## config.mk

```make
export PLATFORM = ihp-sg13g2
export DESIGN_NAME = instr_fetch_ctrl
export DESIGN_NICKNAME = d
export VERILOG_FILES = /design/src/rtl/instr_fetch_ctrl.sv
export SDC_FILE = /design/constraint.sdc
export NUM_CORES = 1
export LEC_CHECK = 0
export BUFFER_PORTS_ARGS = -buffer_cell sg13g2_buf_2
export CAP_MARGIN = 20
export CORE_MARGIN = 30
export CORE_UTILIZATION = 45
export CTS_CLUSTER_SIZE = 7
export DETAILED_ROUTE_END_ITERATION = 7
export HOLD_SLACK_MARGIN = 0.1
export PLACE_DENSITY = 0.73
export SYNTH_ARGS = -nofsm -noshare
export SYNTH_HDL_FRONTEND = slang
export SYNTH_SLANG_ARGS = --single-unit
```

## constraint.sdc

```tcl
create_clock -name Clock -period 3.8 [get_ports Clock]
set_input_delay 0.76 -clock Clock [delete_from_list [all_inputs] [get_ports Clock]]
set_output_delay 0.76 -clock Clock [all_outputs]
set_load 0.01 [all_outputs]
```

## src/rtl/instr_fetch_ctrl.sv

```systemverilog
// MIPS32 instruction-fetch controller: owns the PC, fetches words through a shared
// combinational memory port, and hands instructions to decode through a one-entry output register.
module instr_fetch_ctrl #(
    parameter logic [31:0] RESET_PC = 32'h0000_0000
) (
    input  logic        Clock,
    input  logic        Reset_n,
    output logic [31:0] MemAddress,
    input  logic [31:0] MemInstruction,
    output logic [31:0] Instruction,
    output logic [31:0] InstrPC,
    output logic        InstrValid,
    input  logic        InstrReady,
    input  logic        Redirect,
    input  logic [31:0] RedirectPC,
    input  logic        Halt,
    input  logic        DbgReq,
    input  logic [31:0] DbgAddr,
    output logic        DbgGnt,
    output logic [31:0] DbgData,
    output logic        DbgValid,
    output logic        Fault
);

    typedef enum logic [1:0] {
        ST_RUN    = 2'd0,
        ST_HALTED = 2'd1,
        ST_FAULT  = 2'd2
    } state_e;

    state_e      state_q, state_d;
    logic [31:0] pc_q, pc_d;
    logic [31:0] instr_q, instr_d;
    logic [31:0] instr_pc_q, instr_pc_d;
    logic        instr_valid_q, instr_valid_d;
    logic [31:0] dbg_data_q, dbg_data_d;
    logic        dbg_valid_q, dbg_valid_d;
    logic        fault_q, fault_d;
    logic        last_dbg_q, last_dbg_d;

    logic        fetch_wants;
    logic        dbg_win;
    logic        fetch_fire;
    logic        redirect_take;
    logic        redirect_bad;
    logic        port_dbg;

    // Port arbitration: debug wins ties, but never twice in a row while fetch is waiting.
    always_comb begin
        fetch_wants   = (state_q == ST_RUN) && !Halt && !Redirect &&
                        (!instr_valid_q || InstrReady);
        dbg_win       = DbgReq && !(last_dbg_q && fetch_wants);
        fetch_fire    = fetch_wants && !dbg_win;
        redirect_take = Redirect && (state_q != ST_FAULT);
        redirect_bad  = redirect_take && (RedirectPC[1:0] != 2'b00);
    end

    // While in reset the flops already sit at reset values; only the outputs need masking.
    assign port_dbg   = dbg_win && Reset_n;
    assign DbgGnt     = port_dbg;
    assign MemAddress = port_dbg ? DbgAddr : pc_q;

    always_comb begin
        state_d = state_q;
        case (state_q)
            ST_RUN:    if (Halt)  state_d = ST_HALTED;
            ST_HALTED: if (!Halt) state_d = ST_RUN;
            ST_FAULT:  state_d = ST_FAULT;
            default:   state_d = ST_RUN;
        endcase
        if (redirect_bad) begin
            state_d = ST_FAULT;
        end
    end

    always_comb begin
        pc_d          = pc_q;
        instr_d       = instr_q;
        instr_pc_d    = instr_pc_q;
        instr_valid_d = instr_valid_q;
        fault_d       = fault_q;

        if (redirect_take) begin
            // A redirect always flushes, even when decode is taking the entry this cycle.
            instr_valid_d = 1'b0;
            if (redirect_bad) begin
                fault_d = 1'b1;
            end else begin
                pc_d = RedirectPC;
            end
        end else if (fetch_fire) begin
            instr_d       = MemInstruction;
            instr_pc_d    = pc_q;
            instr_valid_d = 1'b1;
            pc_d          = pc_q + 32'd4;
        end else if (instr_valid_q && InstrReady) begin
            instr_valid_d = 1'b0;
        end
    end

    always_comb begin
        last_dbg_d  = dbg_win;
        dbg_valid_d = dbg_win;
        dbg_data_d  = dbg_win ? MemInstruction : dbg_data_q;
    end

    always_ff @(posedge Clock or negedge Reset_n) begin
        if (!Reset_n) begin
            state_q       <= ST_RUN;
            pc_q          <= RESET_PC;
            instr_q       <= 32'h0;
            instr_pc_q    <= 32'h0;
            instr_valid_q <= 1'b0;
            dbg_data_q    <= 32'h0;
            dbg_valid_q   <= 1'b0;
            fault_q       <= 1'b0;
            last_dbg_q    <= 1'b0;
        end else begin
            state_q       <= state_d;
            pc_q          <= pc_d;
            instr_q       <= instr_d;
            instr_pc_q    <= instr_pc_d;
            instr_valid_q <= instr_valid_d;
            dbg_data_q    <= dbg_data_d;
            dbg_valid_q   <= dbg_valid_d;
            fault_q       <= fault_d;
            last_dbg_q    <= last_dbg_d;
        end
    end

    assign Instruction = instr_q;
    assign InstrPC     = instr_pc_q;
    assign InstrValid  = instr_valid_q;
    assign DbgData     = dbg_data_q;
    assign DbgValid    = dbg_valid_q;
    assign Fault       = fault_q;

endmodule
```

Word level (Yosys, flattened, before mapping)
Index checks and enable logic that the tools add are counted.
{"block": "classes", "addsub": 1, "n_eq_ne": 6, "n_mux": 11, "bitwise_logic": 1, "n_reduce_logical": 24}
{"operator": "$mux W32", "n": 4}
{"operator": "$add A32 B3 Y32 const B", "n": 1}
{"operator": "$logic_and A1 B1 Y1", "n": 10}
{"operator": "$reduce_and A2 Y1", "n": 4}
{"operator": "$mux W2", "n": 3}
{"operator": "$ne A3 B3 Y1 const B", "n": 2}
{"operator": "$pmux W2 S3", "n": 1}
{"operator": "$logic_not A1 Y1", "n": 5}
{"operator": "$ne A2 B2 Y1 const B", "n": 2}
{"operator": "$reduce_bool A2 Y1", "n": 2}
{"operator": "$mux W1", "n": 3}
{"operator": "$reduce_bool A3 Y1", "n": 1}
{"operator": "$eq A2 B1 Y1 const B", "n": 1}
{"operator": "$eq A2 B2 Y1 const B", "n": 1}
{"operator": "$logic_not A2 Y1", "n": 1}
{"operator": "$logic_or A1 B1 Y1", "n": 1}
{"operator": "$not A1 Y1", "n": 1}
{"block": "word_totals", "register_bits": 133, "out_inout_bits": 132}

Longest topological paths before layout
Gate-level depths: netlist of the first run.
{"block": "logic_depth", "depth_word": 11, "mapped_depth": 10}

Least setup slack after synthesis of the first run
No wires, ideal clock.
{"block": "synth_timing", "path_kind": "input-to-output", "start": "input Redirect", "end": "output MemAddress[10]", "t_arrival_ns": 1.705, "slack_ns": 1.335, "stages": 10, "n_path_buf": 4, "path_cell_list": "buf_4 nor4_2 nand3_1 nand2_1 buf_2 inv_2 nand2_1 buf_2 buf_4 mux2_1"}
{"block": "synth_via", "elab_chain_cells": 8}
{"item": "from (decl)", "line": "14", "rtl": "input logic Redirect,"}
{"item": "$logic_not A1 Y1", "line": "50", "rtl": "fetch_wants = (state_q == ST_RUN) && !Halt && !Redirect &&"}
{"item": "$logic_and A1 B1 Y1 (2 in series)", "line": "50"}
{"item": "$logic_and A1 B1 Y1", "line": "52", "rtl": "dbg_win = DbgReq && !(last_dbg_q && fetch_wants);"}
{"item": "$logic_not A1 Y1", "line": "52"}
{"item": "$logic_and A1 B1 Y1", "line": "52"}
{"item": "via dbg_valid_d", "line": "37", "rtl": "logic dbg_valid_q, dbg_valid_d;"}
{"item": "$logic_and A1 B1 Y1", "line": "59", "rtl": "assign port_dbg = dbg_win && Reset_n;"}
{"item": "$mux W32", "line": "61", "rtl": "assign MemAddress = port_dbg ? DbgAddr : pc_q;"}
{"item": "to (decl)", "line": "8", "rtl": "output logic [31:0] MemAddress,"}
The timed path passes the listed nets, and every way through them passes these cells.

Worst setup path after layout of the first run
{"block": "layout_timing", "start": "input Redirect", "end": "output MemAddress[13]"}
Same word-level chain as after synthesis.

==> metrics.md, run 1 <==
| Metric | Value |
|---|---|
| Status | `finished, violations left` |
| Violated checks | `max-fanout violations` |
| Width of the chip | `219 um` |
| Die H | `219 um` |
| Layout cell share with drive strength beyond 1 | `0.351` |
| DR WL Metal4 | `681 um` |
| Remaining number of nets flagged by the antenna check after routing | `0` |
| Clk pin slew, worst setup/hold paths | `0.02 ns` |
| Slew HR | `0.856` |
| Total CTS buffers | `49` |
| Final Slew Violations | `0` |
| Source of the worst hold timing path | `InstrPC[30]$_DFFE_PN0P_` |
| Area of combinational cells with multiple inputs | `4210 um^2` |
| # diodes | `0` |
| Top achievable clock speed | `342 MHz` |
| Buffers inserted during post-CTS setup optimization | `0` |
| RSZ-0062 raised after global routing | `no` |
| Crit share post-route | `0.770` |
| Synth top cells by count | `dfrbpq_1 (133), mux2_1 (115), nor2_1 (40)` |
| Effective utilization at floorplan | `0.453` |
| Maximum number of pins on one net before global-route repair | `17` |
| Fraction of the yosys area taken by sequential cells | `0.572` |
| Distinct cells, synth | `30` |
| Post-synthesis register bit count | `133` |
| Std-Cell Rows | `42` |
| Max-fanout violation count | `1` |
| Combinational family with the most area after synthesis | `multiplexers` |
| Power per cell area | `286 nW/um^2` |
| Ports placed on the boundary | `234` |
| Dominant register cell in the synthesized netlist | `dfrbpq_1` |
| Dominant cells by area after synthesis | `dfrbpq_1 (57%), mux2_1 (18%), nor2_1 (2.5%)` |
| Metal3 layer wire length in the routed design | `15300 um` |
| Number of sinks on the clock net | `133` |
| Final Total Pwr | `4.26 mW` |
| Compound-gate portion of the synthesized area | `0.0675` |
| Final Hold Violating Endpoints | `0` |
| Combined flip-flop and latch cell area | `6520 um^2` |
| Max FO, Critical Path | `8` |
| Synthesized area divided by synthesized cell count | `21.3 um^2` |
| Leakage | `764 nW` |
| Critical setup path kind | `in2out` |
| Area share of the largest cell type after synthesis | `0.572` |
| Reg-to-Reg Start | `state_q[0]$_DFFE_PN0P_` |
| Initial DRC Count | `315` |
| Clock tree from TritonCTS | `built` |
| Post-synthesis net count | `637` |
| Cell Area, Synth | `11400 um^2` |
| Std-Cell Core Area | `25100 um^2` |
| Net count of the finished layout | `931` |
| Number of maximum-capacitance violations | `0` |
| Number of warnings reported in the yosys synthesis log | `1` |
| Cts repair resizes | `0` |
| Number of global-route vias before repair | `5581` |
| Well tap count | `0` |
| Final Routed Wirelength | `30800 um` |
| Global-route wire length before repair | `44900 um` |
| Synthesized-area fraction occupied by xor and xnor cells | `0` |
| Number of instances in the synthesized netlist | `535` |
| Critical path startpoint category | `input port` |
| Hold crit path type | `reg2reg` |
| Element type at the critical path end | `output port` |
| CTS H-Tree Depth | `5` |
| Number of antenna violations at the first check in global routing | `0` |
| Clock root cell | `buf_8` |
| Global Route Usage Sum | `0.0844` |
| Total congestion overflow | `0` |
| Minimum clock period after layout | `2.93 ns` |
| Worst-case clock skew | `0.0104 ns` |
| Critical path launch point | `Redirect` |
| Wire length on Metal2 | `14800 um` |
| Post-route DRC violation count | `0` |
| Share of synthesized cell area in and, or, nand and nor gates | `0.119` |
| Cell accounting for the most synthesized area | `dfrbpq_1` |
| Filler cells | `1253` |
| RD Place Congestion | `0.617` |
| Worst-Skew Late Latency | `0.37 ns` |
| Fin Setup TNS | `0 ns` |
| Post-DP HPWL | `24800 um` |
| Data required time at the worst endpoint | `3.04 ns` |
| Total setup violations reported at the end of the flow | `0` |
| Total die area | `48000 um^2` |
| Routed len/inst | `37.0 um` |
| Count of buffers inserted at the top-level ports | `233` |
| IR Drop Worst-Case VDD | `4860 uV` |
| Via density per instance | `6.15` |
| Total via count after detailed routing | `5120` |
| Dominant cell by count in the synthesized netlist | `dfrbpq_1` |
| Worst slew pin tran | `0.360 ns` |
| Buffers from clock root to sink, at most | `3` |
| Area growth, synth to finish | `30.9%` |
| Hold-fix buffers, CTS | `0` |
| Data arrival time of the worst path | `2.17 ns` |
| Pre-antenna DRT Iters | `4` |
| Fraction of synthesized area in multiplexers | `0.183` |
cell usage in the layout, fill, tap and decap left out, drive strengths merged:
cell,n
nand4,6
nand3,20
dfrbpq,133
and3,9
a21oi,12
nand2,20
and2,13
inv,27
and4,8
or2,2
nand2b,6
nand3b,1
nor2,40
a21o,11
a22oi,5
buf,340
mux2,115
nor3,14
a221oi,14
o21ai,29
nor4,7
final cells by class:
class                           count  area share
Sequential cell                   133       0.437
Multi-Input combinational cell    332       0.282
Timing Repair Buffer              291       0.170
Clock buffer                       49       0.101
Inverter                           22     0.00815
Clock inverter                      5     0.00183
metal layers:
metal	GRT usage	up-vias
Metal1	-	2591
Metal2	0.194	2420
Metal3	0.148	107
Metal4	0.0000908	2
Metal5	0	-
registers in the layout, indices dropped and copies added (netlist names):
name / cells
Fault: 1
Instruction: 32
DbgData: 32
InstrValid: 1
pc_q: 32
state_q: 2
last_dbg_q: 1
InstrPC: 32
worst paths after layout:
check	to	slack (ns)	cells after the start
worst min register to register	InstrPC[30]$_DFFE_PN0P_	0.28	2
worst min-delay path	InstrPC[30]$_DFFE_PN0P_	0.28	2
worst max-delay path	MemAddress[13]	0.87	10
min in group asynchronous	pc_q[13]$_DFFE_PN0P_	0.83	2
worst max register to register	pc_q[15]$_DFFE_PN0P_	2.12	7
max in group asynchronous	DbgData[8]$_DFFE_PN0P_	2.00	6
critical path, cell delays in order:
cell	delay, ns
buf_2	0.10
nor4_2	0.19
nand3_1	0.12
nand2_1	0.07
inv_2	0.03
nand2_1	0.15
buf_1	0.20
buf_1	0.24
mux2_1	0.21
buf_2	0.09
power by group:
part	internal (mW)	switching (mW)	total, mW
Combinational	0.192	0.174	0.366
Clock	1.25	0.513	1.76
Sequential	2.06	0.0729	2.13
Total	3.50	0.760	4.26
through the flow:
| stage | setup slack, ns | instances | util | hold WS (ns) | cell area (um^2) |
|---|---|---|---|---|---|
| after floorplan | 1.34 | 535 | - | 0.265 | 11400 |
| after global placement | 0.906 | 778 | 0.532 | 0.274 | 13400 |
| after detailed placement | 0.866 | 778 | 0.532 | 0.276 | 13400 |
| after CTS | 0.863 | 832 | 0.593 | 0.283 | 14900 |
| after global routing | 0.751 | 832 | 0.593 | 0.298 | 14900 |
| final | 0.875 | 832 | 0.593 | 0.285 | 14900 |
kinds of logic after synthesis:
| group | after synthesis |
|---|---|
| muxes | 115 |
| buffers and inverters | 70 |
| and+or+nand+nor | 146 |
| AOI/OAI and AO/OA | 71 |
| DFF | 133 |
Power figures use the tool's default switching activity.
==> run 2, diff against run 1 <==
Settings changed: ABC_AREA set to 1, PLACE_DENSITY 0.73 to 0.77.
Clock period 3.8 ns to 2.4 ns, I/O delays scaled along.
==> run 2 against run 1 <==
Net effect: the run still ends with max-fanout violations unresolved; clock skew is 0.0046 ns lower; combinational power grew to 5.7 times the previous value; sequential power is 110% higher; critical endpoint is now pc_q[31]$_DFFE_PN0P_; non-clock buffer count is 45 higher; final cell count is 24% higher; register-to-register slack worse by 2.0 ns.
==> metrics.md, run 2 <==
| Metric | Value |
|---|---|
| FF-to-FF path depth | `17 (was 7)` |
| Total CTS buffers | `49 (unchanged)` |
| Dominant register cell in the synthesized netlist | `dfrbpq_1 (unchanged)` |
| Post-layout util | `0.627 (was 0.593)` |
| Total via count after detailed routing | `5811 (was 5120)` |
| Power per cell area | `613 nW/um^2 (was 286 nW/um^2)` |
| Area of combinational cells with multiple inputs | `3780 um^2 (was 4210 um^2)` |
| Distinct cells, synth | `24 (was 30)` |
| Inst Count DP | `962 (was 778)` |
| Min-Delay Path Depth | `1 (was 2)` |
| Count of buffers inserted at the top-level ports | `233 (unchanged)` |
| Post-route insts no fill | `1033 (was 832)` |
| Fraction of the yosys area taken by sequential cells | `0.589 (was 0.572)` |
| Routed len/inst | `29.4 um (was 37.0 um)` |
| Initial DRC Count | `248 (was 315)` |
| Critical path startpoint category | `flop (was input port)` |
| Width of the chip | `217 um (was 219 um)` |
| Design area | `15200 um^2 (was 14900 um^2)` |
| Reg-to-Reg Start | `pc_q[3]$_DFFE_PN0P_ (was state_q[0]$_DFFE_PN0P_)` |
| Worst-Skew Late Latency | `0.37 ns (about the same)` |
| Synth top cells by count | `dfrbpq_1 (133), a21oi_1 (121), nor2_1 (110) (was dfrbpq_1 (133), mux2_1 (115), nor2_1 (40))` |
| Max-fanout violation count | `1 (unchanged)` |
| Global Route Usage Sum | `0.0835 (was 0.0844)` |
| Post-synthesis net count | `788 (was 637)` |
| Buffers from clock root to sink, at most | `3 (unchanged)` |
| Worst hold path endpoint | `state_q[0]$_DFFE_PN0P_ (was InstrPC[30]$_DFFE_PN0P_)` |
| Final Hold Slack | `0.275 ns (was 0.285 ns)` |
| Source of the worst hold timing path | `state_q[1]$_DFFE_PN0P_ (was InstrPC[30]$_DFFE_PN0P_)` |
| Die H | `217 um (was 219 um)` |
| Layout cell share with drive strength beyond 1 | `0.301 (was 0.351)` |
| Number of antenna violations at the first check in global routing | `0 (unchanged)` |
| Worst slew pin tran | `0.412 ns (was 0.360 ns)` |
| RSZ-0062 raised after global routing | `yes (was no)` |
| Post-route DRC violation count | `0 (unchanged)` |
| Top achievable clock speed | `442 MHz` |
| Final Routed Wirelength | `30300 um (was 30800 um)` |
| Metal3 GRT Util | `0.148 (about the same)` |
| # diodes | `0 (unchanged)` |
| Clock tree from TritonCTS | `built (unchanged)` |
| Final Slew Violations | `0 (unchanged)` |
| Minimum clock period after layout | `2.26 ns` |
| Combined flip-flop and latch cell area | `6520 um^2 (about the same)` |
| Commonest cells after routing, fill and taps aside | `buf_2 (244), dfrbpq_1 (131), a21oi_1 (121), nor2_1 (110), buf_1 (87) (was buf_2 (234), dfrbpq_1 (133), mux2_1 (115), buf_1 (57), nor2_1 (40))` |
| Ports placed on the boundary | `234 (unchanged)` |
| Data arrival time of the worst path | `2.51 ns (was 2.17 ns)` |
| Hold crit path type | `reg2reg (unchanged)` |
| Cell Area, Synth | `11100 um^2 (was 11400 um^2)` |
| Post-synthesis register bit count | `133 (unchanged)` |
| Clk pin slew, worst setup/hold paths | `0.02 ns (about the same)` |
| Dominant cell by count in the synthesized netlist | `dfrbpq_1 (unchanged)` |
| Dominant cells by area after synthesis | `dfrbpq_1 (59%), a21oi_1 (9.9%), nor2_1 (7.2%) (was dfrbpq_1 (57%), mux2_1 (18%), nor2_1 (2.5%))` |
| Number of maximum-capacitance violations | `0 (unchanged)` |
| Effective utilization at floorplan | `0.456 (was 0.453)` |
| Total congestion overflow | `0 (unchanged)` |
| Well tap count | `0 (unchanged)` |
| Slew HR | `0.836 (was 0.856)` |
| Post-DP HPWL | `24400 um (was 24800 um)` |
| Most heavily used metal layer in global routing | `Metal2 (unchanged)` |
| Critical setup path kind | `reg2reg (was in2out)` |
| Std-Cell Rows | `41 (was 42)` |
| Violated checks | `max-fanout violations (unchanged)` |
| Std-Cell Core Area | `24300 um^2 (was 25100 um^2)` |
| Pre-antenna DRT Iters | `4 (unchanged)` |
| Minimum setup slack among reg-to-reg paths | `0.14 ns (was 2.12 ns)` |
| Maximum number of pins on one net before global-route repair | `17 (unchanged)` |
| Metal4 Use GR | `0 (was 0.0000908)` |
| Leakage | `679 nW (was 764 nW)` |
| Remaining number of nets flagged by the antenna check after routing | `0 (unchanged)` |
| Fin Setup TNS | `0 ns (unchanged)` |
| Most common cell after layout, fill and taps aside | `buf_2 (unchanged)` |
| Area share of the largest cell type after synthesis | `0.589 (was 0.572)` |
| RD Place Congestion | `0.603 (was 0.617)` |
| Worst-case clock skew | `0.00579 ns (was 0.0104 ns)` |
| Total die area | `47000 um^2 (was 48000 um^2)` |
| Element type at the critical path end | `flop (was output port)` |
| Global-route wire length before repair | `43900 um (was 44900 um)` |
| Metal2 usage | `0.190 (was 0.194)` |
| Clock root cell | `buf_8 (unchanged)` |
| Number of sinks on the clock net | `133 (unchanged)` |
| Synthesized area divided by synthesized cell count | `16.1 um^2 (was 21.3 um^2)` |
| Number of warnings reported in the yosys synthesis log | `1 (unchanged)` |
| Cell accounting for the most synthesized area | `dfrbpq_1 (unchanged)` |
| Status | `finished, violations left (unchanged)` |
| Net count of the finished layout | `1132 (was 931)` |
| Max FO, Critical Path | `5 (was 8)` |
| Number of instances in the synthesized netlist | `686 (was 535)` |
| Final Hold Violating Endpoints | `0 (unchanged)` |
| Total setup violations reported at the end of the flow | `0 (unchanged)` |
| Hold-fix buffers, CTS | `0 (unchanged)` |
| Number of global-route vias before repair | `5896 (was 5581)` |
| Worst R2R End | `pc_q[31]$_DFFE_PN0P_ (was pc_q[15]$_DFFE_PN0P_)` |
| Via density per instance | `5.63 (was 6.15)` |
| Area growth, synth to finish | `37.5% (was 30.9%)` |
| Data required time at the worst endpoint | `2.65 ns (was 3.04 ns)` |
| Filler cells | `1240 (was 1253)` |
| IR Drop Worst-Case VDD | `12600 uV (was 4860 uV)` |
| Crit share post-route | `0.943` |
| Area of placed instances | `13500 um^2 (was 13400 um^2)` |
| CTS H-Tree Depth | `5 (unchanged)` |
==> run 2: changes by cell type after synthesis, moves of 9 or more <==
| cell | previous run | this run |
|---|---|---|
| mux2_1 | 115 | 0 |
| a21oi_1 | 12 | 121 |
| nor2_1 | 40 | 110 |
| inv_1 | 21 | 79 |
| nand2_1 | 20 | 63 |
| o21ai_1 | 29 | 59 |
| buf_1 | 14 | 40 |
| buf_2 | 24 | 1 |
| nand3_1 | 20 | 6 |
| a221oi_1 | 14 | 1 |
| and2_1 | 13 | 0 |
| xnor2_1 | 0 | 9 |
==> run 2: layer usage <==
layer   part of all wire  routed length, um  vias up
Metal3              0.49              14800       86
Metal2              0.50              15100     2669
Metal4             0.017                501        0
Metal1                 -                  -     3056
Metal5                 0                  0        -
==> run 2: critical path: stages (launching register included) <==
cell	delay, ns
dfrbpq_2	0.19
nand2_2	0.07
nor3_2	0.13
nand4_1	0.18
nor3_2	0.13
nand4_1	0.13
buf_2	0.11
nor3_2	0.12
nand4_1	0.15
buf_4	0.11
nor3_2	0.10
nand4_1	0.17
nor3_2	0.21
nand3_1	0.12
nand2_1	0.04
nand3_1	0.07
nand2_1	0.06
nand2_2	0.05
==> run 2: how the worst max path moves through the flow <==
stage | slack (ns) | from | cells past startpoint | endpoint
after floorplan | 0.39 | pc_q[3]$_DFFE_PN0P_ | 17 | pc_q[31]$_DFFE_PN0P_
after global placement | 0.14 | pc_q[3]$_DFFE_PN0P_ | 15 | pc_q[31]$_DFFE_PN0P_
after detailed placement | -0.01 | pc_q[3]$_DFFE_PN0P_ | 12 | pc_q[29]$_DFFE_PN0P_
after CTS | 0.004 | pc_q[3]$_DFFE_PN0P_ | 15 | pc_q[31]$_DFFE_PN0P_
after global routing | -0.04 | pc_q[3]$_DFFE_PN0P_ | 17 | pc_q[31]$_DFFE_PN0P_
final | 0.14 | pc_q[3]$_DFFE_PN0P_ | 17 | pc_q[31]$_DFFE_PN0P_
==> run 2: stage by stage <==
step,total power [mW],setup WS (ns)
floorplan,5.38,0.386
global placement,6.47,0.142
detailed placement,6.53,-0.0123
CTS,9.36,0.00432
global route,9.75,-0.0390
finish,9.32,0.137
==> run 2: cell type report <==
type / count / area share
inverter: 80 / 0.0289
sequential: 133 / 0.429
clock buffer: 49 / 0.0989
multi-input combinational: 430 / 0.249
timing repair buffer: 336 / 0.193
clock inverter: 5 / 0.00179
==> run 2: what timing repair did <==
| action | in CTS | in global routing |
|---|---|---|
| resized for setup | 0 | 5 |
| setup buffers | 1 | 16 |
| endpoints found under the setup margin | 2 | 33 |
| pin swaps | 1 | 12 |
==> run 2: where the power goes <==
group          switching (mW)  internal, mW  total (mW)
logic                    1.23         0.874        2.10
registers               0.313          4.10        4.41
clock network           0.824          1.98        2.80
total                    2.37          6.95        9.32
==> run 2: logic make-up (layout without fill, tap and decap cells) <==
family / Yosys count / count (layout) / synth area share
XOR/XNOR: 9 / 9 / 0.0118
buffers and inverters: 123 / 470 / 0.0692
AO/OA/AOI/OAI: 206 / 206 / 0.176
AND/OR/NAND/NOR: 215 / 215 / 0.154
flip-flops: 133 / 133 / 0.589
==> run 3, diff against run 2 <==
Clock period 2.4 ns to 2 ns, I/O delays scaled along.
==> run 3 against run 2 <==
Net effect: the run ends with max-fanout violations, negative setup slack unresolved; final cell count up 6.1%; cell area up 10%; hold slack worse by 0.070 ns; combinational power up 35%; core utilization up 6.5 points; critical endpoint is now pc_q[25]$_DFFE_PN0P_.
==> metrics.md, run 3 (synthesized netlist as in run 2, its figures left out) <==
| Metric | Value |
|---|---|
| Remaining number of nets flagged by the antenna check after routing | `0 (unchanged)` |
| Number of antenna violations at the first check in global routing | `0 (unchanged)` |
| Metal3 GRT Util | `0.144 (was 0.148)` |
| Initial DRC Count | `374 (was 248)` |
| Number of global-route vias before repair | `6096 (was 5896)` |
| Hold crit path type | `in2reg (was reg2reg)` |
| Status | `finished, violations left (unchanged)` |
| Total congestion overflow | `0 (unchanged)` |
| Minimum clock period after layout | `2.10 ns (was 2.26 ns)` |
| Die H | `217 um (unchanged)` |
| Top achievable clock speed | `476 MHz (was 442 MHz)` |
| Design area | `16800 um^2 (was 15200 um^2)` |
| Clk pin slew, worst setup/hold paths | `0.03 ns (was 0.02 ns)` |
| Worst slew pin tran | `0.243 ns (was 0.412 ns)` |
| Share of power burned in the clock network | `0.293 (was 0.301)` |
| Filler cells | `1098 (was 1240)` |
| Area of combinational cells with multiple inputs | `4070 um^2 (was 3780 um^2)` |
| Crit path buffers/inverters | `3 (was 2)` |
| Effective utilization at floorplan | `0.456 (unchanged)` |
| Pre-CTS WS | `-0.130 ns (was -0.0123 ns)` |
| Std-Cell Rows | `41 (unchanged)` |
| Worst-Skew Late Latency | `0.37 ns (about the same)` |
| RD Place Congestion | `0.593 (was 0.603)` |
| Global-route wire length before repair | `44700 um (was 43900 um)` |
| Slowest cell on crit path | `nand4_1 (was nor3_2)` |
| Routed len/inst | `29.4 um (about the same)` |
| Area of placed instances | `13700 um^2 (was 13500 um^2)` |
| Slowest cell delay on critical path | `0.19 ns (was 0.21 ns)` |
| Number of sinks on the clock net | `133 (unchanged)` |
| Maximum number of pins on one net before global-route repair | `17 (unchanged)` |
| Leakage | `628 nW (was 679 nW)` |
| Data arrival time of the worst path | `2.34 ns (was 2.51 ns)` |
| Data required time at the worst endpoint | `2.24 ns (was 2.65 ns)` |
| Final Hold Violating Endpoints | `0 (unchanged)` |
| Worst-case clock skew | `0.00705 ns (was 0.00579 ns)` |
| Switching power share of the total | `0.256 (was 0.254)` |
| Least setup slack across all paths after layout | `-0.0994 ns (was 0.137 ns)` |
| Element type at the critical path end | `flop (unchanged)` |
| Width of the chip | `217 um (unchanged)` |
| Total setup violations reported at the end of the flow | `41 (was 0)` |
| Slew HR | `0.903 (was 0.836)` |
| Post-route DRC violation count | `0 (unchanged)` |
| Clock tree from TritonCTS | `built (unchanged)` |
| Combined flip-flop and latch cell area | `6520 um^2 (about the same)` |
| Pre-antenna DRT Iters | `4 (unchanged)` |
| Buffers from clock root to sink, at most | `3 (unchanged)` |
| Crit share post-route | `1.05 (was 0.943)` |
| Cell internal power dissipation | `8.55 mW (was 6.95 mW)` |
| CTS H-Tree Depth | `5 (unchanged)` |
| Cell-by-cell listing of the critical path | `nand2_2, nor3_2, nand4_1, nor3_2, nand4_1, nor3_2, nand4_1, buf_2, buf_8, nor4_2, buf_1, nand3_1, o21ai_1, nand3_1, a22oi_1 (was nand2_2, nor3_2, nand4_1, nor3_2, nand4_1, buf_2, nor3_2, nand4_1, buf_4, nor3_2, nand4_1, nor3_2, nand3_1, nand2_1, nand3_1, nand2_1, nand2_2)` |
| Metal2 usage | `0.199 (was 0.190)` |
| Well tap count | `0 (unchanged)` |
| Critical setup path kind | `reg2reg (unchanged)` |
| Fraction of power consumed by sequential logic | `0.461 (was 0.473)` |
| IR Drop Worst-Case VDD | `19400 uV (was 12600 uV)` |
| Commonest cells after routing, fill and taps aside | `buf_2 (256), dfrbpq_1 (132), buf_1 (106), a21oi_1 (92), nor2_1 (80) (was buf_2 (244), dfrbpq_1 (131), a21oi_1 (121), nor2_1 (110), buf_1 (87))` |
| Final Routed Wirelength | `32200 um (was 30300 um)` |
| Metal3 layer wire length in the routed design | `14800 um (about the same)` |
| Sw Pwr | `2.94 mW (was 2.37 mW)` |
| Final Slew Violations | `0 (unchanged)` |
| Std-Cell Core Area | `24300 um^2 (unchanged)` |
| Clock root cell | `buf_8 (unchanged)` |
| DR WL Metal4 | `669 um (was 501 um)` |
| Post-DP HPWL | `24200 um (was 24400 um)` |
| Combinational Power Share | `0.246 (was 0.226)` |
| Top cell family by delay on the critical path | `simple AND/OR/NAND/NOR gates (unchanged)` |
| Most common cell after layout, fill and taps aside | `buf_2 (unchanged)` |
| Most heavily used metal layer in global routing | `Metal2 (unchanged)` |
| Area growth, synth to finish | `51.6% (was 37.5%)` |
| Total die area | `47000 um^2 (unchanged)` |
| Critical path startpoint category | `flop (unchanged)` |
| Max FO, Critical Path | `4 (was 5)` |
| Max-fanout violation count | `1 (unchanged)` |
| Count of buffers inserted at the top-level ports | `233 (unchanged)` |
| Number of maximum-capacitance violations | `0 (unchanged)` |
| RSZ-0062 raised after global routing | `yes (unchanged)` |
| Violated checks | `max-fanout violations, negative setup slack (was max-fanout violations)` |
| Layout cell share with drive strength beyond 1 | `0.385 (was 0.301)` |
| Global Route Usage Sum | `0.0843 (was 0.0835)` |
| Metal4 Use GR | `0 (unchanged)` |
| Ports placed on the boundary | `234 (unchanged)` |
| # diodes | `0 (unchanged)` |
| Total via count after detailed routing | `6079 (was 5811)` |
| Wire length on Metal2 | `16800 um (was 15100 um)` |
| Net count of the finished layout | `1195 (was 1132)` |
| Power per cell area | `685 nW/um^2 (was 613 nW/um^2)` |
| Total CTS buffers | `49 (unchanged)` |
| Via density per instance | `5.55 (was 5.63)` |
run 3: cell types whose count changed in the layout (fill, tap and decap cells not counted), moves of 3 or more:
cell	delta
nor2_1	-30
nand2_1	-4
a21oi_2	+29
nor2_2	+30
a21oi_1	-29
buf_2	+12
inv_2	+3
buf_1	+19
inv_1	-4
nand2_2	+4
buf_8	+18
buf_16	+13
run 3: path summary, 6_finish.rpt:
kind	endpoint	cells past startpoint	slack [ns]	startpoint
setup / recovery	pc_q[25]$_DFFE_PN0P_	15	-0.1	pc_q[3]$_DFFE_PN0P_
hold / removal	state_q[0]$_DFFE_PN0P_	3	0.21	Halt
setup reg to reg	pc_q[25]$_DFFE_PN0P_	15	-0.1	pc_q[3]$_DFFE_PN0P_
hold reg to reg	state_q[0]$_DFFE_PN0P_	1	0.28	state_q[1]$_DFFE_PN0P_
max in group asynchronous	DbgData[9]$_DFFE_PN0P_	5	0.75	Reset_n
min in group asynchronous	pc_q[3]$_DFFE_PN0P_	2	0.49	Reset_n
run 3: layout make-up:
type | count | share of cell area
clock inverter | 5 | 0.00162
inverter | 80 | 0.0268
timing repair buffer | 399 | 0.251
sequential | 133 | 0.388
multi-input combinational | 430 | 0.242
clock buffer | 49 | 0.0897
run 3: metrics by stage:
step	hold WS (ns)	setup TNS, ns	instances	power, mW	util
5_1_grt	0.200	-10.04	1096	12.0	0.692
3_5_place_dp	0.268	-0.684	986	7.85	0.566
3_3_place_gp	0.263	0	984	7.80	0.565
4_1_cts	0.193	-1.76	1078	11.3	0.643
2_1_floorplan	0.250	-0.0136	686	6.46	-
6_report	0.206	-1.53	1096	11.5	0.692
run 3: power by group through the flow:
| stage | registers, mW | logic, mW | clock network [mW] |
|---|---|---|---|
| after floorplan | 5.38 | 1.08 | 0 |
| after global placement | 5.28 | 2.52 | 0 |
| after detailed placement | 5.30 | 2.55 | 0 |
| after CTS | 5.29 | 2.60 | 3.38 |
| after global routing | 5.37 | 3.10 | 3.51 |
| final | 5.30 | 2.83 | 3.36 |
run 3: layer usage:
| metal | vias up | part of all wire |
|---|---|---|
| Metal1 | 3174 | - |
| Metal3 | 128 | 0.46 |
| Metal5 | - | 0 |
| Metal4 | 0 | 0.021 |
| Metal2 | 2777 | 0.52 |
run 3: what timing repair did:
action | 4_1_cts | 5_1_grt
endpoints found under the setup margin | 29 | 127
resized for setup | 15 | 151
pin swaps | 4 | 11
hold buffers | 0 | 0
setup buffers | 39 | 32
run 3: worst reg2reg max path: stages (launching register included):
cell	delay (ns)
dfrbpq_2	0.18
nand2_2	0.07
nor3_2	0.09
nand4_1	0.15
nor3_2	0.10
nand4_1	0.19
nor3_2	0.12
nand4_1	0.14
buf_2	0.12
buf_8	0.08
nor4_2	0.14
buf_1	0.11
nand3_1	0.15
o21ai_1	0.14
nand3_1	0.11
a22oi_1	0.08
